### src/rtl/ctrl_entrada.sv
// rtl/ctrl_entrada.sv - input-request controller: debounced switches and USART word
//
// Purpose: serves processor input requests from either the board switches
// (debounced enter key) or a 32-bit little-endian word assembled from USART
// bytes, arbitrating between the two and returning each word with a one-cycle ack.
//
// Ports:
//   clk, rst            system clock, synchronous active-high reset
//   reqTeclado          level request for a switch word (held until ack)
//   reqUsart            level request for a USART word (held until ack)
//   chave               enter pushbutton, already synchronized
//   chaves[31:0]        switch value
//   dadoPronto          one-cycle strobe, byteUsart valid
//   byteUsart[7:0]      received USART byte
//   dadosIN[31:0]       returned word, valid with ack, held until next ack
//   ack                 one-cycle acknowledge
//   fonte               source of last ack (0 switches, 1 USART)
//   ocupado             FSM not idle
//   overrun             sticky: a USART byte was dropped
//   estado[2:0]         FSM state for LEDs
module ctrl_entrada #(
    parameter int DEBOUNCE = 16
) (
    input  logic        clk,
    input  logic        rst,
    input  logic        reqTeclado,
    input  logic        reqUsart,
    input  logic        chave,
    input  logic [31:0] chaves,
    input  logic        dadoPronto,
    input  logic [7:0]  byteUsart,
    output logic [31:0] dadosIN,
    output logic        ack,
    output logic        fonte,
    output logic        ocupado,
    output logic        overrun,
    output logic [2:0]  estado
);

    localparam int CW = $clog2(DEBOUNCE + 1);
    localparam logic [CW-1:0] CNT_MAX = CW'(DEBOUNCE);

    typedef enum logic [2:0] {
        IDLE         = 3'd0,
        ESPERA_TECLA = 3'd1,
        ESPERA_USART = 3'd2,
        CONCLUI      = 3'd3
    } state_t;

    state_t      state_q, state_d;
    logic [CW-1:0] cnt_q;
    logic        armado_q;
    logic [31:0] word_q;
    logic [2:0]  count_q;
    logic        overrun_q;
    logic [31:0] dados_q, dados_d;
    logic        ack_q, ack_d;
    logic        fonte_q, fonte_d;
    logic        ultimo_q, ultimo_d;
    logic        tecla;
    logic        consume;
    logic        clr_armado;
    logic        word_full;

    assign tecla     = (cnt_q == CNT_MAX) && armado_q;
    assign word_full = (count_q == 3'd4);

    // Debouncer: counts saturating while pressed; a release re-arms the key,
    // and a granted key press disarms it so a held key yields only one word.
    always_ff @(posedge clk) begin
        if (rst) begin
            cnt_q    <= '0;
            armado_q <= 1'b0;
        end else if (!chave) begin
            cnt_q    <= '0;
            armado_q <= 1'b1;
        end else begin
            if (cnt_q != CNT_MAX) begin
                cnt_q <= cnt_q + 1'b1;
            end
            if (clr_armado) begin
                armado_q <= 1'b0;
            end
        end
    end

    // USART assembler. On a simultaneous consume and strobe the new byte
    // starts the next word instead of being dropped.
    always_ff @(posedge clk) begin
        if (rst) begin
            word_q    <= '0;
            count_q   <= '0;
            overrun_q <= 1'b0;
        end else if (consume) begin
            if (dadoPronto) begin
                word_q[7:0] <= byteUsart;
                count_q     <= 3'd1;
            end else begin
                count_q     <= 3'd0;
            end
        end else if (dadoPronto) begin
            if (word_full) begin
                overrun_q <= 1'b1;
            end else begin
                word_q[{count_q[1:0], 3'b000} +: 8] <= byteUsart;
                count_q <= count_q + 3'd1;
            end
        end
    end

    // FSM state register
    always_ff @(posedge clk) begin
        if (rst) begin
            state_q <= IDLE;
        end else begin
            state_q <= state_d;
        end
    end

    // FSM next state. With both requests pending the source that was not
    // served last wins, giving alternation under contention.
    always_comb begin
        state_d = state_q;
        case (state_q)
            IDLE: begin
                if (reqTeclado && (!reqUsart || ultimo_q)) begin
                    state_d = ESPERA_TECLA;
                end else if (reqUsart) begin
                    state_d = ESPERA_USART;
                end
            end
            ESPERA_TECLA: begin
                if (!reqTeclado) begin
                    state_d = IDLE;
                end else if (tecla) begin
                    state_d = CONCLUI;
                end
            end
            ESPERA_USART: begin
                if (!reqUsart) begin
                    state_d = IDLE;
                end else if (word_full) begin
                    state_d = CONCLUI;
                end
            end
            CONCLUI: state_d = IDLE;
            default: state_d = IDLE;
        endcase
    end

    // FSM outputs: next values of the registered outputs plus side strobes
    always_comb begin
        dados_d    = dados_q;
        ack_d      = 1'b0;
        fonte_d    = fonte_q;
        ultimo_d   = ultimo_q;
        consume    = 1'b0;
        clr_armado = 1'b0;
        case (state_q)
            ESPERA_TECLA: begin
                if (reqTeclado && tecla) begin
                    dados_d    = chaves;
                    ack_d      = 1'b1;
                    fonte_d    = 1'b0;
                    ultimo_d   = 1'b0;
                    clr_armado = 1'b1;
                end
            end
            ESPERA_USART: begin
                if (reqUsart && word_full) begin
                    dados_d  = word_q;
                    ack_d    = 1'b1;
                    fonte_d  = 1'b1;
                    ultimo_d = 1'b1;
                    consume  = 1'b1;
                end
            end
            default: ;
        endcase
    end

    always_ff @(posedge clk) begin
        if (rst) begin
            dados_q  <= '0;
            ack_q    <= 1'b0;
            fonte_q  <= 1'b0;
            ultimo_q <= 1'b1;
        end else begin
            dados_q  <= dados_d;
            ack_q    <= ack_d;
            fonte_q  <= fonte_d;
            ultimo_q <= ultimo_d;
        end
    end

    assign dadosIN = dados_q;
    assign ack     = ack_q;
    assign fonte   = fonte_q;
    assign overrun = overrun_q;
    assign estado  = state_q;
    assign ocupado = (state_q != IDLE);

endmodule

### config.mk
export PLATFORM = asap7
export DESIGN_NAME = ctrl_entrada
export DESIGN_NICKNAME = d
export VERILOG_FILES = /design/src/rtl/ctrl_entrada.sv
export SDC_FILE = /design/constraint.sdc
export NUM_CORES = 1
export LEC_CHECK = 0
export ABC_AREA = 1
export BUFFER_PORTS_ARGS = -buffer_cell BUFx2_ASAP7_75t_R
export CORE_ASPECT_RATIO = 0.8
export CORE_MARGIN = 2
export CORE_UTILIZATION = 57
export CORNER = WC
export CTS_CLUSTER_SIZE = 25
export DETAILED_ROUTE_END_ITERATION = 10
export PLACE_DENSITY = 0.89
export SYNTH_ARGS = -nofsm -noshare
export SYNTH_HDL_FRONTEND = slang
export SYNTH_SLANG_ARGS = --single-unit
### constraint.sdc
# times in ps, capacitances in fF
create_clock -name clk -period 452 [get_ports clk]
set_input_delay 90.4 -clock clk [delete_from_list [all_inputs] [get_ports clk]]
set_output_delay 90.4 -clock clk [all_outputs]
set_load 0.5 [all_outputs]
### asap7_excerpts/config.mk
# From asap7/config.mk (excerpt)
# A value set with ?= is a default, which the design's own settings replace.
export DONT_USE_CELLS          = *x1p*_ASAP7* *xp*_ASAP7*
export DONT_USE_CELLS          += SDF* ICG*
export PLACE_DENSITY ?= 0.60
export MIN_ROUTING_LAYER       ?= M2
export MIN_CLK_ROUTING_LAYER   ?= M4
export MAX_ROUTING_LAYER       ?= M7
### asap7_excerpts/tech.lef
# From asap7/lef/asap7_tech_1x_201209.lef (excerpt)
LAYER M1
  TYPE ROUTING ;
  DIRECTION VERTICAL ;
  PITCH 0.036 ;
  WIDTH 0.018 ;
END M1
LAYER M2
  TYPE ROUTING ;
  DIRECTION HORIZONTAL ;
  WIDTH 0.018 ;
  PITCH 0.045 0.036 ;
END M2
LAYER M3
  TYPE ROUTING ;
  DIRECTION VERTICAL ;
  PITCH 0.036 ;
  WIDTH 0.018 ;
END M3
LAYER M4
  TYPE ROUTING ;
  DIRECTION HORIZONTAL ;
  PITCH 0.048 ;
  WIDTH 0.024 ;
END M4
LAYER M5
  TYPE ROUTING ;
  DIRECTION VERTICAL ;
  PITCH 0.048 ;
  WIDTH 0.024 ;
END M5
LAYER M6
  TYPE ROUTING ;
  DIRECTION HORIZONTAL ;
  PITCH 0.064 ;
  WIDTH 0.032 ;
END M6
LAYER M7
  TYPE ROUTING ;
  DIRECTION VERTICAL ;
  PITCH 0.064 ;
  WIDTH 0.032 ;
  TYPE ROUTING ;
  DIRECTION VERTICAL ;
END M7
# From asap7/lef/asap7sc7p5t_28_R_1x_220121a.lef (excerpt)
SITE asap7sc7p5t
  CLASS CORE ;
  SIZE 0.054 BY 0.270 ;
END asap7sc7p5t
### asap7_excerpts/setRC.tcl
# From asap7/setRC.tcl (excerpt)
# Resistance in kohm and capacitance in fF, per um of wire. Final timing uses extracted values instead.
set_layer_rc -layer M2 -resistance 4.62311E-02 -capacitance 1.84542E-01
set_layer_rc -layer M3 -resistance 3.63251E-02 -capacitance 1.53955E-01
set_layer_rc -layer M4 -resistance 2.03083E-02 -capacitance 1.89434E-01
set_layer_rc -layer M5 -resistance 1.93005E-02 -capacitance 1.71593E-01
set_layer_rc -layer M6 -resistance 1.18619E-02 -capacitance 1.76146E-01
set_layer_rc -layer M7 -resistance 1.25311E-02 -capacitance 1.47030E-01
set_wire_rc -signal -resistance 3.23151E-02 -capacitance 1.73323E-01
set_wire_rc -clock -resistance 5.13971E-02 -capacitance 1.44549E-01
### asap7_excerpts/cells.lib
/* An excerpt, not the whole library; the values are those that the flow read. Cells: for some kinds
   of gate, the type with the most instances after synthesis of run 1. It also covers part of the
   worst setup path after synthesis of run 1. Delay tables are given for some arcs of that path, cut
   to the rows and columns near its slews and loads. Units and nominal conditions, the same in each
   file, are given once. Everything else is left out. */
/* asap7/lib/NLDM/asap7sc7p5t_INVBUF_RVT_SS_nldm_220122.lib.gz */
library (asap7sc7p5t_INVBUF_RVT_SS_nldm_211120) {
  delay_model : table_lookup;
  capacitive_load_unit (1,ff);
  leakage_power_unit : "1pW";
  time_unit : "1ps";
  voltage_unit : "1V";
  input_threshold_pct_fall : 50;
  input_threshold_pct_rise : 50;
  nom_temperature : 100;
  nom_voltage : 0.63;
  output_threshold_pct_fall : 50;
  output_threshold_pct_rise : 50;
  slew_lower_threshold_pct_fall : 10;
  slew_lower_threshold_pct_rise : 10;
  slew_upper_threshold_pct_fall : 90;
  slew_upper_threshold_pct_rise : 90;
  operating_conditions (PVT_0P63V_100C) {
    process : 1;
    temperature : 100;
    voltage : 0.63;
  }
  lu_table_template (delay_template_7x7_x1) {
    variable_1 : input_net_transition;
    variable_2 : total_output_net_capacitance;
  }
  cell (BUFx6f_ASAP7_75t_R) {
    area : 0.1458;
    pin (Y) {
      direction : output;
      function : "A";
      timing () {
        related_pin : "A";
        timing_sense : positive_unate;
        timing_type : combinational;
        cell_fall (delay_template_7x7_x1) {
          index_1 ("20, 40");
          index_2 ("5.76, 11.52, 23.04");
          values ( \
            "32.1925, 37.8381, 47.8333", \
            "39.0962, 44.7122, 54.6717" \
          );
        }
      }
    }
    pin (A) {
      direction : input;
      capacitance : 1.11924;
      rise_capacitance : 1.11924;
      fall_capacitance : 1.11802;
    }
  }
  cell (INVx1_ASAP7_75t_R) {
    area : 0.04374;
    leakage_power () {
      value : 707.158;
    }
    pin (Y) {
      direction : output;
      function : "!A";
    }
    pin (A) {
      direction : input;
      capacitance : 0.578766;
      rise_capacitance : 0.578766;
      fall_capacitance : 0.578112;
    }
  }
  cell (INVx3_ASAP7_75t_R) {
    area : 0.0729;
    pin (Y) {
      direction : output;
      function : "!A";
      timing () {
        related_pin : "A";
        timing_sense : negative_unate;
        timing_type : combinational;
        cell_fall (delay_template_7x7_x1) {
          index_1 ("40, 80");
          index_2 ("1.44, 2.88, 5.76");
          values ( \
            "14.9617, 19.5175, 26.2252", \
            "19.9924, 26.2912, 36.0137" \
          );
        }
      }
    }
    pin (A) {
      direction : input;
      capacitance : 1.64217;
      rise_capacitance : 1.64217;
      fall_capacitance : 1.6398;
    }
  }
}
/* asap7/lib/NLDM/asap7sc7p5t_SEQ_RVT_SS_nldm_220123.lib */
library (asap7sc7p5t_SEQ_RVT_SS_nldm_220123) {
  cell (DFFHQNx1_ASAP7_75t_R) {
    area : 0.2916;
    leakage_power () {
      value : 3148.24;
    }
    pin (QN) {
      direction : output;
      function : "IQN";
    }
    pin (CLK) {
      direction : input;
      capacitance : 0.446638;
      rise_capacitance : 0.446567;
      fall_capacitance : 0.446638;
    }
    pin (D) {
      direction : input;
      capacitance : 0.524726;
      rise_capacitance : 0.524726;
      fall_capacitance : 0.518657;
    }
    ff (IQN,IQNN) {
      clocked_on : "CLK";
      next_state : "!D";
    }
  }
}
/* asap7/lib/NLDM/asap7sc7p5t_SIMPLE_RVT_SS_nldm_211120.lib.gz */
library (asap7sc7p5t_SIMPLE_RVT_SS_nldm_211120) {
  lu_table_template (delay_template_7x7_x1) {
    variable_1 : input_net_transition;
    variable_2 : total_output_net_capacitance;
  }
  cell (AND2x2_ASAP7_75t_R) {
    area : 0.08748;
    pin (Y) {
      direction : output;
      function : "(A * B)";
      timing () {
        related_pin : "B";
        timing_sense : positive_unate;
        timing_type : combinational;
        cell_fall (delay_template_7x7_x1) {
          index_1 ("20, 40, 80");
          index_2 ("1.44, 2.88, 5.76");
          values ( \
            "33.7086, 38.4094, 46.3877", \
            "40.9098, 45.5245, 53.4123", \
            "52.0512, 57.0897, 65.2995" \
          );
        }
      }
    }
    pin (A) {
      direction : input;
      capacitance : 0.447496;
      rise_capacitance : 0.447496;
      fall_capacitance : 0.437154;
    }
    pin (B) {
      direction : input;
      capacitance : 0.490388;
      rise_capacitance : 0.489888;
      fall_capacitance : 0.490388;
    }
  }
  cell (NAND2x2_ASAP7_75t_R) {
    area : 0.1458;
    pin (Y) {
      direction : output;
      function : "(!A) + (!B)";
      timing () {
        related_pin : "A";
        timing_sense : negative_unate;
        timing_type : combinational;
        cell_rise (delay_template_7x7_x1) {
          index_1 ("20, 40, 80");
          index_2 ("2.88, 5.76, 11.52");
          values ( \
            "24.9434, 34.3372, 53.0471", \
            "32.4294, 42.0363, 60.6491", \
            "43.7543, 56.1302, 75.4847" \
          );
        }
      }
    }
    pin (A) {
      direction : input;
      capacitance : 1.79122;
      rise_capacitance : 1.79122;
      fall_capacitance : 1.73033;
    }
    pin (B) {
      direction : input;
      capacitance : 1.91095;
      rise_capacitance : 1.91095;
      fall_capacitance : 1.90864;
    }
  }
  cell (NOR2x1_ASAP7_75t_R) {
    area : 0.08748;
    leakage_power () {
      value : 1352.53;
    }
    pin (Y) {
      direction : output;
      function : "(!A * !B)";
    }
    pin (A) {
      direction : input;
      capacitance : 0.940205;
      rise_capacitance : 0.913092;
      fall_capacitance : 0.940205;
    }
    pin (B) {
      direction : input;
      capacitance : 0.955654;
      rise_capacitance : 0.955654;
      fall_capacitance : 0.953931;
    }
  }
  cell (NOR2x2_ASAP7_75t_R) {
    area : 0.1458;
    pin (Y) {
      direction : output;
      function : "(!A * !B)";
      timing () {
        related_pin : "A";
        timing_sense : negative_unate;
        timing_type : combinational;
        cell_rise (delay_template_7x7_x1) {
          index_1 ("10, 20, 40");
          index_2 ("1.44, 2.88");
          values ( \
            "15.4182, 20.1236", \
            "18.1916, 22.9273", \
            "21.93, 27.5243" \
          );
        }
      }
    }
    pin (A) {
      direction : input;
      capacitance : 1.81013;
      rise_capacitance : 1.75854;
      fall_capacitance : 1.81013;
    }
    pin (B) {
      direction : input;
      capacitance : 1.92722;
      rise_capacitance : 1.92722;
      fall_capacitance : 1.9247;
    }
  }
}
Cells and area after synthesis of run 1, for the excerpt's cell types
{"cell_type": "DFFHQNx1", "n": 79, "area_um2": 23.036}
{"cell_type": "INVx1", "n": 77, "area_um2": 3.368}
{"cell_type": "NOR2x1", "n": 48, "area_um2": 4.199}
{"cell_type": "AND2x2", "n": 37, "area_um2": 3.237}
{"cell_type": "NOR2x2", "n": 21, "area_um2": 3.062}
{"cell_type": "NAND2x2", "n": 2, "area_um2": 0.292}
{"cell_type": "BUFx6f", "n": 1, "area_um2": 0.146}
{"cell_type": "INVx3", "n": 1, "area_um2": 0.073}
{"cell_type": "types not in the excerpt (17)", "n": 229, "area_um2": 22.993}
{"cell_type": "total", "n": 495, "area_um2": 60.405}

Cell delays on the worst setup path before layout of run 1
OpenSTA, ideal clock, no wires.
{"block": "synth_path_start", "kind": "register -> register", "launch_clk_at_ps": 0.0}
{"cell_type": "DFFHQNx1", "arc": "CLK->QN", "edges": "rise->rise", "in_slew_ps": 0.0, "load_fF": 4.10, "arc_delay_ps": 96.2}
{"cell_type": "INVx3", "arc": "A->Y", "edges": "rise->fall", "in_slew_ps": 75.1, "load_fF": 2.41, "arc_delay_ps": 23.5}
{"cell_type": "NAND2x2", "arc": "B->Y", "edges": "fall->rise", "in_slew_ps": 25.2, "load_fF": 2.43, "arc_delay_ps": 22.7}
{"cell_type": "NOR2x2", "arc": "B->Y", "edges": "rise->fall", "in_slew_ps": 40.3, "load_fF": 5.31, "arc_delay_ps": 32.9}
{"cell_type": "NAND2x2", "arc": "A->Y", "edges": "fall->rise", "in_slew_ps": 39.1, "load_fF": 3.26, "arc_delay_ps": 33.4}
{"cell_type": "OAI21x1", "arc": "B->Y", "edges": "rise->fall", "in_slew_ps": 38.5, "load_fF": 1.62, "arc_delay_ps": 26.1}
{"cell_type": "BUFx6f", "arc": "A->Y", "edges": "fall->fall", "in_slew_ps": 29.7, "load_fF": 6.47, "arc_delay_ps": 36.2}
{"cell_type": "BUFx3", "arc": "A->Y", "edges": "fall->fall", "in_slew_ps": 18.5, "load_fF": 4.90, "arc_delay_ps": 36.9}
{"cell_type": "AND2x2", "arc": "B->Y", "edges": "fall->fall", "in_slew_ps": 23.7, "load_fF": 1.81, "arc_delay_ps": 36.3}
{"cell_type": "NOR2x2", "arc": "A->Y", "edges": "fall->rise", "in_slew_ps": 17.3, "load_fF": 0.52, "arc_delay_ps": 14.4}
{"block": "synth_path_end", "arrival_ps": 358.5, "required_time_ps": 422.0, "path_slack_ps": 63.5}

==> results of run 1 <==
sequential cells by signal (all words and copies together), names as in the netlist, 2 cells and up:
signal,cells
cnt_q,5
count_q,3
dadosIN,32
estado,2
word_q,32
metal layers:
layer | vias to the layer above | global-route usage, %
M4 | 54 | 3.48
M2 | 2059 | 15.1
M7 | - | 0
M3 | 202 | 11.7
M1 | 1613 | -
M6 | 0 | 0
M5 | 0 | 2.70
cell families after synthesis:
kind of cell	Yosys count
AOI/OAI and AO/OA	122
and+or+nand+nor	159
other	1
DFF	79
xor gates and xnor gates	2
buffers and inverters	132
placed cells by master, fill, tap and decap left out:
| cell type | instances |
|---|---|
| BUFx2 | 86 |
| DFFHQNx1 | 79 |
| INVx1 | 76 |
| NOR2x1 | 48 |
| AOI21x1 | 46 |
| NAND2x1 | 38 |
| AND2x2 | 37 |
| OAI21x1 | 35 |
| OA211x2 | 24 |
| NOR2x2 | 21 |
| AND3x1 | 11 |
| OA21x2 | 10 |
| BUFx4 | 9 |
| AO21x1 | 5 |
| INVx3 | 3 |
| BUFx6f | 3 |
| NAND2x2 | 2 |
| XOR2x2 | 2 |
| INVx5 | 2 |
| BUFx10 | 2 |
| BUFx4f | 2 |
| INVx2 | 1 |
| AOI211x1 | 1 |
| NAND3x1 | 1 |
| AOI22x1 | 1 |
| OR3x1 | 1 |
| TIELOx1 | 1 |
| BUFx5 | 1 |
| BUFx3 | 1 |
final cells by class:
class | instances | area, um2 | share of cell area, %
inverter | 79 | 3.53 | 5.27
multi-input combinational | 283 | 29.7 | 44.3
clock buffer | 13 | 1.52 | 2.26
sequential | 79 | 23.0 | 34.4
clock inverter | 3 | 0.277 | 0.414
timing repair buffer | 91 | 6.95 | 10.4
tie | 1 | 0.0437 | 0.0653
tap | 66 | 1.92 | 2.87
repair_timing:
| item | CTS | global route |
|---|---|---|
| gates resized for setup | 0 | 2 |
| setup buffers | 0 | 0 |
| endpoints found under the hold margin | 0 | 0 |
| setup endpoints to repair | 0 | 1 |
power by group through the flow:
stage	Combinational (mW)	Sequential, mW	Clock [mW]
floorplan	0.0495	0.182	0
global placement	0.0581	0.182	0
detailed placement	0.0588	0.182	0
CTS	0.0590	0.176	0.109
global route	0.0626	0.176	0.114
finish	0.0589	0.176	0.108
metrics by stage:
step	utilization [%]	hold WS, ps	total power, mW	std cells
after floorplan	-	77.3	0.231	495
after global placement	63.9	81.5	0.240	599
after detailed placement	63.9	79.9	0.241	599
after CTS	65.6	7.27	0.343	615
after global routing	65.6	3.96	0.353	615
final	65.6	10.0	0.342	615
synth_stat cells:
cell type  count
AND2x2        37
AND3x1        11
AO21x1         5
AOI211x1       1
AOI21x1       46
AOI22x1        1
BUFx2         43
BUFx3          6
BUFx4f         3
BUFx6f         1
DFFHQNx1      79
INVx1         77
INVx2          1
INVx3          1
NAND2x1       38
NAND2x2        2
NAND3x1        1
NOR2x1        48
NOR2x2        21
OA211x2       24
OA21x2        10
OAI21x1       35
OR3x1          1
TIELOx1        1
XOR2x2         2
final timing paths:
path	from	to	slack [ps]
min	chave	armado_q$_SDFFE_PP0P_	10
max reg2reg	estado[1]$_SDFFE_PP0P_	dadosIN[10]$_SDFFE_PP0P_	20
max	estado[1]$_SDFFE_PP0P_	dadosIN[10]$_SDFFE_PP0P_	20
min reg2reg	ultimo_q$_SDFFE_PP1P_	ultimo_q$_SDFFE_PP1P_	81
==> run summary, run 1 <==
outcome = completed
P_int = 0.245 mW
Synth area leader = DFFHQNx1
via/cell ratio = 6.39
CP top delay family = simple AND/OR/NAND/NOR gates
Critical Path Sink Type = flip-flop
Syn Inst Count = 495
Top Metal Used = M5
htree depth = 3
pin count of the biggest net entering global routing = 65
clock buffer depth = 2
required time of the critical path = 542 ps
FF-to-FF path depth = 7
GRT Resource Usage Total = 6.69%
combinational fraction of design power = 17.2%
Die W = 15.5 um
Avg WL per Cell = 1.77 um
net switching power figure = 0.0967 mW
Final Cycle Share = 95.5%
post-synthesis xor/xnor area fraction = 0.531%
Initial Util = 59.2%
Critical Path Max Stage Delay = 110 ps
Slew Limit Fails = 0
final hold viol count = 0
Port Buffers = 83
Ys Warns = 1
Slew @ Worst Pin = 229 ps
drt drc = 0
CP Depth = 7
sw frac = 28.3%
Peak VDD IR = 1870 uV
fraction of layout cells with a size suffix above 1 = 37.5%
PD cells = 5110 nW/um2
CTS tree = built
static leakage = 897 nW
Fmax achieved = 2320 MHz
vias post-DR = 3928
Placeable Area = 102 um2
register bit total from synthesis = 79
Rel. slew slack = 28.6%
kind of launch point of the worst setup path = flip-flop
Layout Nets = 590
Sequential Power Share = 51.3%
row cnt = 33
DP Worst Slack = 25.0 ps
RSZ-0062 raised after global routing = no
syn_nets = 541
full die area = 205 um2
drt total wl = 1090 um
max_cap viols = 0
Placer Congestion = 0.557
crit path cell chain = INVx3 -> NAND2x2 -> BUFx6f -> NOR2x1 -> AOI21x1 -> AND2x2 -> NOR2x2
Die Y = 13.2 um
WS Path Type = flip-flop to flip-flop
Netlist cell types = 25
hold depth = 2
Layout area overhead = 10.8%
final setup fails = 0
DRT Pass-1 Iters = 4
final instance area = 67.0 um2
GR Overflow Total = 0
number of global-route vias before repair = 3749
Clock power frac = 31.5%
fillers = 544
M4 routed WL = 129 um
largest cells by area after synthesis = DFFHQNx1 38%, AOI21x1 8.9%, NOR2x1 7.0%
sequential area share after synthesis = 38.1%
DR WL M3 = 472 um
Root Buffer = BUFx4
largest family of logic cells by synthesized area = simple AND/OR/NAND/NOR gates
# hold bufs at CTS = 0
Inserted Clock Buffers = 9
DRT M2 WL = 428 um
Arr. time, crit path = 521 ps
simple-gate share of the synthesized area = 25.4%
Hold WC Path Type = input port to flip-flop
Post-DRT Antenna Nets = 0
clock slew at reported path FFs = 36 ps
Ant. Diodes = 0
I/O pin count = 85
Post-Route Skew = 7.11 ps
Avg Cell Area, Syn = 0.122 um2
Clock Latency Late Sink = 95 ps
global-route wire length before repair = 1800 um
worst setup margin = 20.5 ps
adder-cell share of the synthesized area = 0%
crit path max fanout = 64
WP buf/inv = 2
slowest stage cell on the critical path = DFFHQNx1
Post-DP Area = 65.1 um2
synthesized area = 60.4 um2
Setup TNS = 0 ps
Detailed Route Iter0 Violations = 79
hpwl dp = 839 um
post-synth top area share = 38.1%
Compound-Gate Fraction of Synth Area = 23.2%
Tmin final = 432 ps
clock sinks = 79
Power figures use the tool's default switching activity.
==> inputs of run 2 (changes only) <==
- MAX_ROUTING_LAYER: default -> M5
==> run 2 against run 1 <==
Global-route usage increased by 1.9 points. Setup slack got worse by 5.1 ps. Utilization up 0.66 points. Critical endpoint unchanged. Total power rose by 9.5%. Largest power group unchanged. Die area stayed put. Register-to-register slack worse by 5 ps. Sequential power hardly changed.
==> run summary, run 2 (same netlist as run 1, synthesis figures left out) <==
crit path cell chain = INVx3 -> NAND2x2 -> BUFx6f -> NOR2x1 -> AOI21x1 -> AND2x2 -> NOR2x2
full die area = 205 um2 (unchanged)
combinational fraction of design power = 15.8% (-1.4 points)
Final Cycle Share = 96.6% (+1.1 points)
net switching power figure = 0.0964 mW (-0.27%)
Arr. time, crit path = 525 ps (+4 ps)
fraction of layout cells with a size suffix above 1 = 37.5% (unchanged)
outcome = completed
pin count of the biggest net entering global routing = 65 (unchanged)
Layout Nets = 590 (unchanged)
htree depth = 3 (unchanged)
Sequential Area = 23.0 um2 (unchanged)
Non-Filler Instances = 615 (unchanged)
Critical Path Max Stage Delay = 112 ps (about the same)
Ant. Diodes = 0 (unchanged)
Layout area overhead = 11.9%
Root Buffer = BUFx4
I/O pin count = 85 (unchanged)
CTS tree = built
hpwl dp = 842 um (+0.31%)
Setup TNS = 0 ps (unchanged)
GR Overflow Total = 0 (unchanged)
global-route wire length before repair = 1770 um (-1.9%)
Post-Route Skew = 5.51 ps (-1.60 ps)
Placeable Area = 102 um2 (unchanged)
final instance area = 67.6 um2 (+1.0%)
sw frac = 25.7% (-2.5 points)
drt drc = 0 (unchanged)
DP Worst Slack = 24.6 ps (-0.344 ps)
static leakage = 913 nW (+1.8%)
worst setup margin = 15.4 ps (-5.08 ps)
vias post-DR = 3893 (-0.89%)
most common cell after layout, fill and taps aside = BUFx2
Die Y = 13.2 um (unchanged)
slowest stage cell on the critical path = DFFHQNx1
Detailed Route Iter0 Violations = 149 (+89%)
crit path max fanout = 64 (unchanged)
RSZ-0062 raised after global routing = no
Peak VDD IR = 2230 uV (+19%)
Die W = 15.5 um (unchanged)
Post-DP Area = 65.1 um2 (unchanged)
required time of the critical path = 540 ps (about the same)
drt total wl = 1070 um (-1.1%)
kind of launch point of the worst setup path = flip-flop
Slew @ Worst Pin = 238 ps (+9.68 ps)
fillers = 538 (-1.1%)
P_int = 0.277 mW (+13%)
Fmax achieved = 2290 MHz (-1.2%)
Inserted Clock Buffers = 9 (unchanged)
DRT Pass-1 Iters = 4 (unchanged)
final hold viol count = 0 (unchanged)
via/cell ratio = 6.33 (-0.89%)
Avg WL per Cell = 1.75 um (-1.1%)
PD cells = 5540 nW/um2 (+8.4%)
placed cell count = 599 (unchanged)
GRT Resource Usage Total = 8.58% (+1.9 points)
Slew Limit Fails = 0 (unchanged)
most frequent cells in the layout = 86 x BUFx2, 79 x DFFHQNx1, 76 x INVx1
Critical Path Sink Type = flip-flop
# hold bufs at CTS = 0 (unchanged)
WS Path Type = flip-flop to flip-flop
Tmin final = 437 ps (+5.08 ps)
cts repair resizes = 0 (unchanged)
Clock Latency Late Sink = 93 ps (-2 ps)
clock sinks = 79 (unchanged)
final setup fails = 0 (unchanged)
number of global-route vias before repair = 3758 (+0.24%)
Post-DRT Antenna Nets = 0 (unchanged)
Sequential Power Share = 46.9% (-4.4 points)
row cnt = 33 (unchanged)
post-CTS setup buffers = 0 (unchanged)
max_cap viols = 0 (unchanged)
Placer Congestion = 0.621 (+12%)
Initial Util = 59.2% (unchanged)
Clock power frac = 37.4% (+5.9 points)
final hold slack = 10.6 ps (+0.588 ps)
clock buffer depth = 2 (unchanged)
Multi-input gate area = 29.7 um2 (unchanged)
clock slew at reported path FFs = 36 ps (about the same)
Port Buffers = 83 (unchanged)
Hold WC Path Type = input port to flip-flop
Rel. slew slack = 25.5% (-3.0 points)
## run 2: stage by stage
stage	total power, mW	utilization, %
after floorplan	0.231	-
after global placement	0.240	63.9
after detailed placement	0.241	63.9
after CTS	0.376	66.3
after global routing	0.385	66.3
final	0.375	66.3
## run 2: routing by layer
layer  GRT usage (%)  vias to the layer above  wire length [um]
M1                 -                     1613                 -
M2              14.4                     2016               419
M3              11.5                      207               462
M4              3.35                       57               123
M5              3.21                        0                68
M6                 -                        0                 0
M7                 -                        -                 0
## run 2: worst paths after layout
path | depth (start not counted) | startpoint | slack, ps | endpoint
worst max register to register | 7 | estado[1]$_SDFFE_PP0P_ | 15 | dadosIN[10]$_SDFFE_PP0P_
worst max-delay path | 7 | estado[1]$_SDFFE_PP0P_ | 15 | dadosIN[10]$_SDFFE_PP0P_
worst min-delay path | 2 | chave | 11 | armado_q$_SDFFE_PP0P_
worst min register to register | 1 | ultimo_q$_SDFFE_PP1P_ | 80 | ultimo_q$_SDFFE_PP1P_
## run 2: final cells by class
class | instances | area share [%]
Clock buffer | 15 | 3.54
Clock inverter | 1 | 0.151
Inverter | 79 | 5.22
Multi-Input combinational cell | 283 | 43.9
Sequential cell | 79 | 34.1
Tap cell | 66 | 2.85
Tie cell | 1 | 0.0647
Timing Repair Buffer | 91 | 10.2
## run 2: power by group through the flow
stage,Clock [mW],Sequential [mW],Combinational [mW]
global route,0.147,0.176,0.0624
floorplan,0,0.182,0.0495
detailed placement,0,0.182,0.0588
CTS,0.141,0.176,0.0592
global placement,0,0.182,0.0581
finish,0.140,0.176,0.0591
## run 2: critical path: cells and delay by family, from the launching register on
kind / cells / cell delay [ps]
and+or+nand+nor: 4 / 138
AOI/OAI and AO/OA: 1 / 29
DFF: 1 / 112
buffers and inverters: 2 / 102
==> inputs of run 3 (changes only) <==
- PLACE_DENSITY: 0.89 -> default
- PLACE_DENSITY_LB_ADDON: default -> 0.3
==> run 3 against run 2 <==
Flip-flop and latch count is the same. Total power decreased by 8.7%. Fmax increased by 3.0%. Clock skew grew 0.31 ps. Sequential power is essentially flat. Utilization down 0.66 points.
==> run summary, run 3 (same netlist as run 1, synthesis figures left out) <==
Layout area overhead = 10.8%
Tmin final = 424 ps (-12.9 ps)
Detailed Route Iter0 Violations = 89 (-40%)
final hold slack = 10.5 ps (-0.127 ps)
Root Buffer = BUFx4
net switching power figure = 0.0929 mW (-3.6%)
Port Buffers = 83 (unchanged)
global-route wire length before repair = 1790 um (+1.4%)
WS Path Type = flip-flop to flip-flop
Final Cycle Share = 93.7% (-2.8 points)
Die Y = 13.2 um (unchanged)
Arr. time, crit path = 496 ps (-29 ps)
vias post-DR = 3867 (-0.67%)
number of global-route vias before repair = 3730 (-0.75%)
Post-Route Skew = 5.82 ps (+0.312 ps)
Inserted Clock Buffers = 9 (unchanged)
Hold WC Path Type = input port to flip-flop
Ant. Diodes = 0 (unchanged)
Fmax achieved = 2360 MHz (+3.0%)
I/O pin count = 85 (unchanged)
Placeable Area = 102 um2 (unchanged)
RSZ-0062 raised after global routing = no
drt drc = 0 (unchanged)
Post-DRT Antenna Nets = 0 (unchanged)
Non-Filler Instances = 615 (unchanged)
hpwl dp = 851 um (+1.0%)
Setup TNS = 0 ps (unchanged)
outcome = completed
# hold bufs at CTS = 0 (unchanged)
Critical Path Sink Type = flip-flop
Avg WL per Cell = 1.73 um (-1.2%)
htree depth = 3 (unchanged)
Slew @ Worst Pin = 205 ps (-33.3 ps)
fraction of layout cells with a size suffix above 1 = 37.5% (unchanged)
Clock power frac = 31.5% (-5.9 points)
full die area = 205 um2 (unchanged)
Initial Util = 59.2% (unchanged)
clock sinks = 79 (unchanged)
final setup fails = 0 (unchanged)
Slew Limit Fails = 0 (unchanged)
static leakage = 897 nW (-1.8%)
sw frac = 27.2% (+1.4 points)
combinational fraction of design power = 17.2% (+1.4 points)
crit path max fanout = 40 (-38%)
cts repair resizes = 0 (unchanged)
via/cell ratio = 6.29 (-0.67%)
kind of launch point of the worst setup path = flip-flop
max_cap viols = 0 (unchanged)
GRT Resource Usage Total = 8.71% (+0.13 points)
clock slew at reported path FFs = 34 ps (-2 ps)
CTS tree = built
clock buffer depth = 2 (unchanged)
Sequential Power Share = 51.3% (+4.4 points)
GR Overflow Total = 0 (unchanged)
Placer Congestion = 0.598 (-3.8%)
Die W = 15.5 um (unchanged)
most common cell after layout, fill and taps aside = BUFx2
PD cells = 5110 nW/um2 (-7.8%)
Peak VDD IR = 1580 uV (-29%)
placed cell count = 599 (unchanged)
final hold viol count = 0 (unchanged)
pin count of the biggest net entering global routing = 65 (unchanged)
final total power = 0.342 mW (-8.7%)
Clock Latency Late Sink = 93 ps (about the same)
P_int = 0.248 mW (-10%)
row cnt = 33 (unchanged)
Rel. slew slack = 35.9% (+10 points)
Layout Nets = 590 (unchanged)
drt total wl = 1060 um (-1.2%)
DRT Pass-1 Iters = 4 (unchanged)
post-CTS setup buffers = 0 (unchanged)
required time of the critical path = 524 ps (-16 ps)
most frequent cells in the layout = 86 x BUFx2, 79 x DFFHQNx1, 76 x INVx1
## run 3: changes by cell type in the layout (fill, tap and decap cells not counted)
cell    delta
INVx3      +1
BUFx24     -2
INVx5      -1
BUFx4f     +2
## run 3: worst paths after layout
check,from,to,slack [ps],cells after the start
setup / recovery,estado[1]$_SDFFE_PP0P_,dadosIN[19]$_SDFFE_PP0P_,28,8
hold / removal,chave,armado_q$_SDFFE_PP0P_,10,2
setup reg to reg,estado[1]$_SDFFE_PP0P_,dadosIN[19]$_SDFFE_PP0P_,28,8
hold reg to reg,ultimo_q$_SDFFE_PP1P_,ultimo_q$_SDFFE_PP1P_,81,1
## run 3: critical path, cell delays in order, from the launching register on
cell      delay, ps
DFFHQNx1        110
INVx3            25
NAND2x2          26
NOR2x2           36
NAND2x2          35
OAI21x1          28
BUFx6f           48
AND2x2           57
NOR2x2           16
## run 3: area by class of cell
type,count,area [um2]
fillers,573,35.1
multi-input cells,283,29.7
flip-flops and latches,79,23.0
repair buffers,91,6.93
inverters,79,3.53
well taps,66,1.92
clock buffers,15,1.75
clock inverters,1,0.0729
tie cells,1,0.0437
## run 3: per-stage QoR
step                      util [%]  setup WS, ps  cell area [um2]
after global placement        63.9          39.6             65.1
after floorplan                  -          63.5             60.4
after CTS                     65.6          29.6             67.0
after global routing          65.6          13.4             67.0
final                         65.6          28.3             67.0
after detailed placement      63.9          31.9             65.1
## run 3: layer usage
layer	share of wire (%)	track usage [%]	vias up	wire length, um
M1	-	-	1613	-
M2	40	14.6	2002	420
M3	43	11.7	194	457
M4	11	3.77	58	119
M5	5.9	2.98	0	63
M6	0	-	0	0
M7	0	-	-	0
## run 3: power by group through the flow
stage | sequential, mW | clock, mW | combinational [mW]
final | 0.176 | 0.108 | 0.0587
after global routing | 0.176 | 0.114 | 0.0625
after global placement | 0.182 | 0 | 0.0584
after CTS | 0.176 | 0.109 | 0.0591
after floorplan | 0.182 | 0 | 0.0495
after detailed placement | 0.182 | 0 | 0.0589
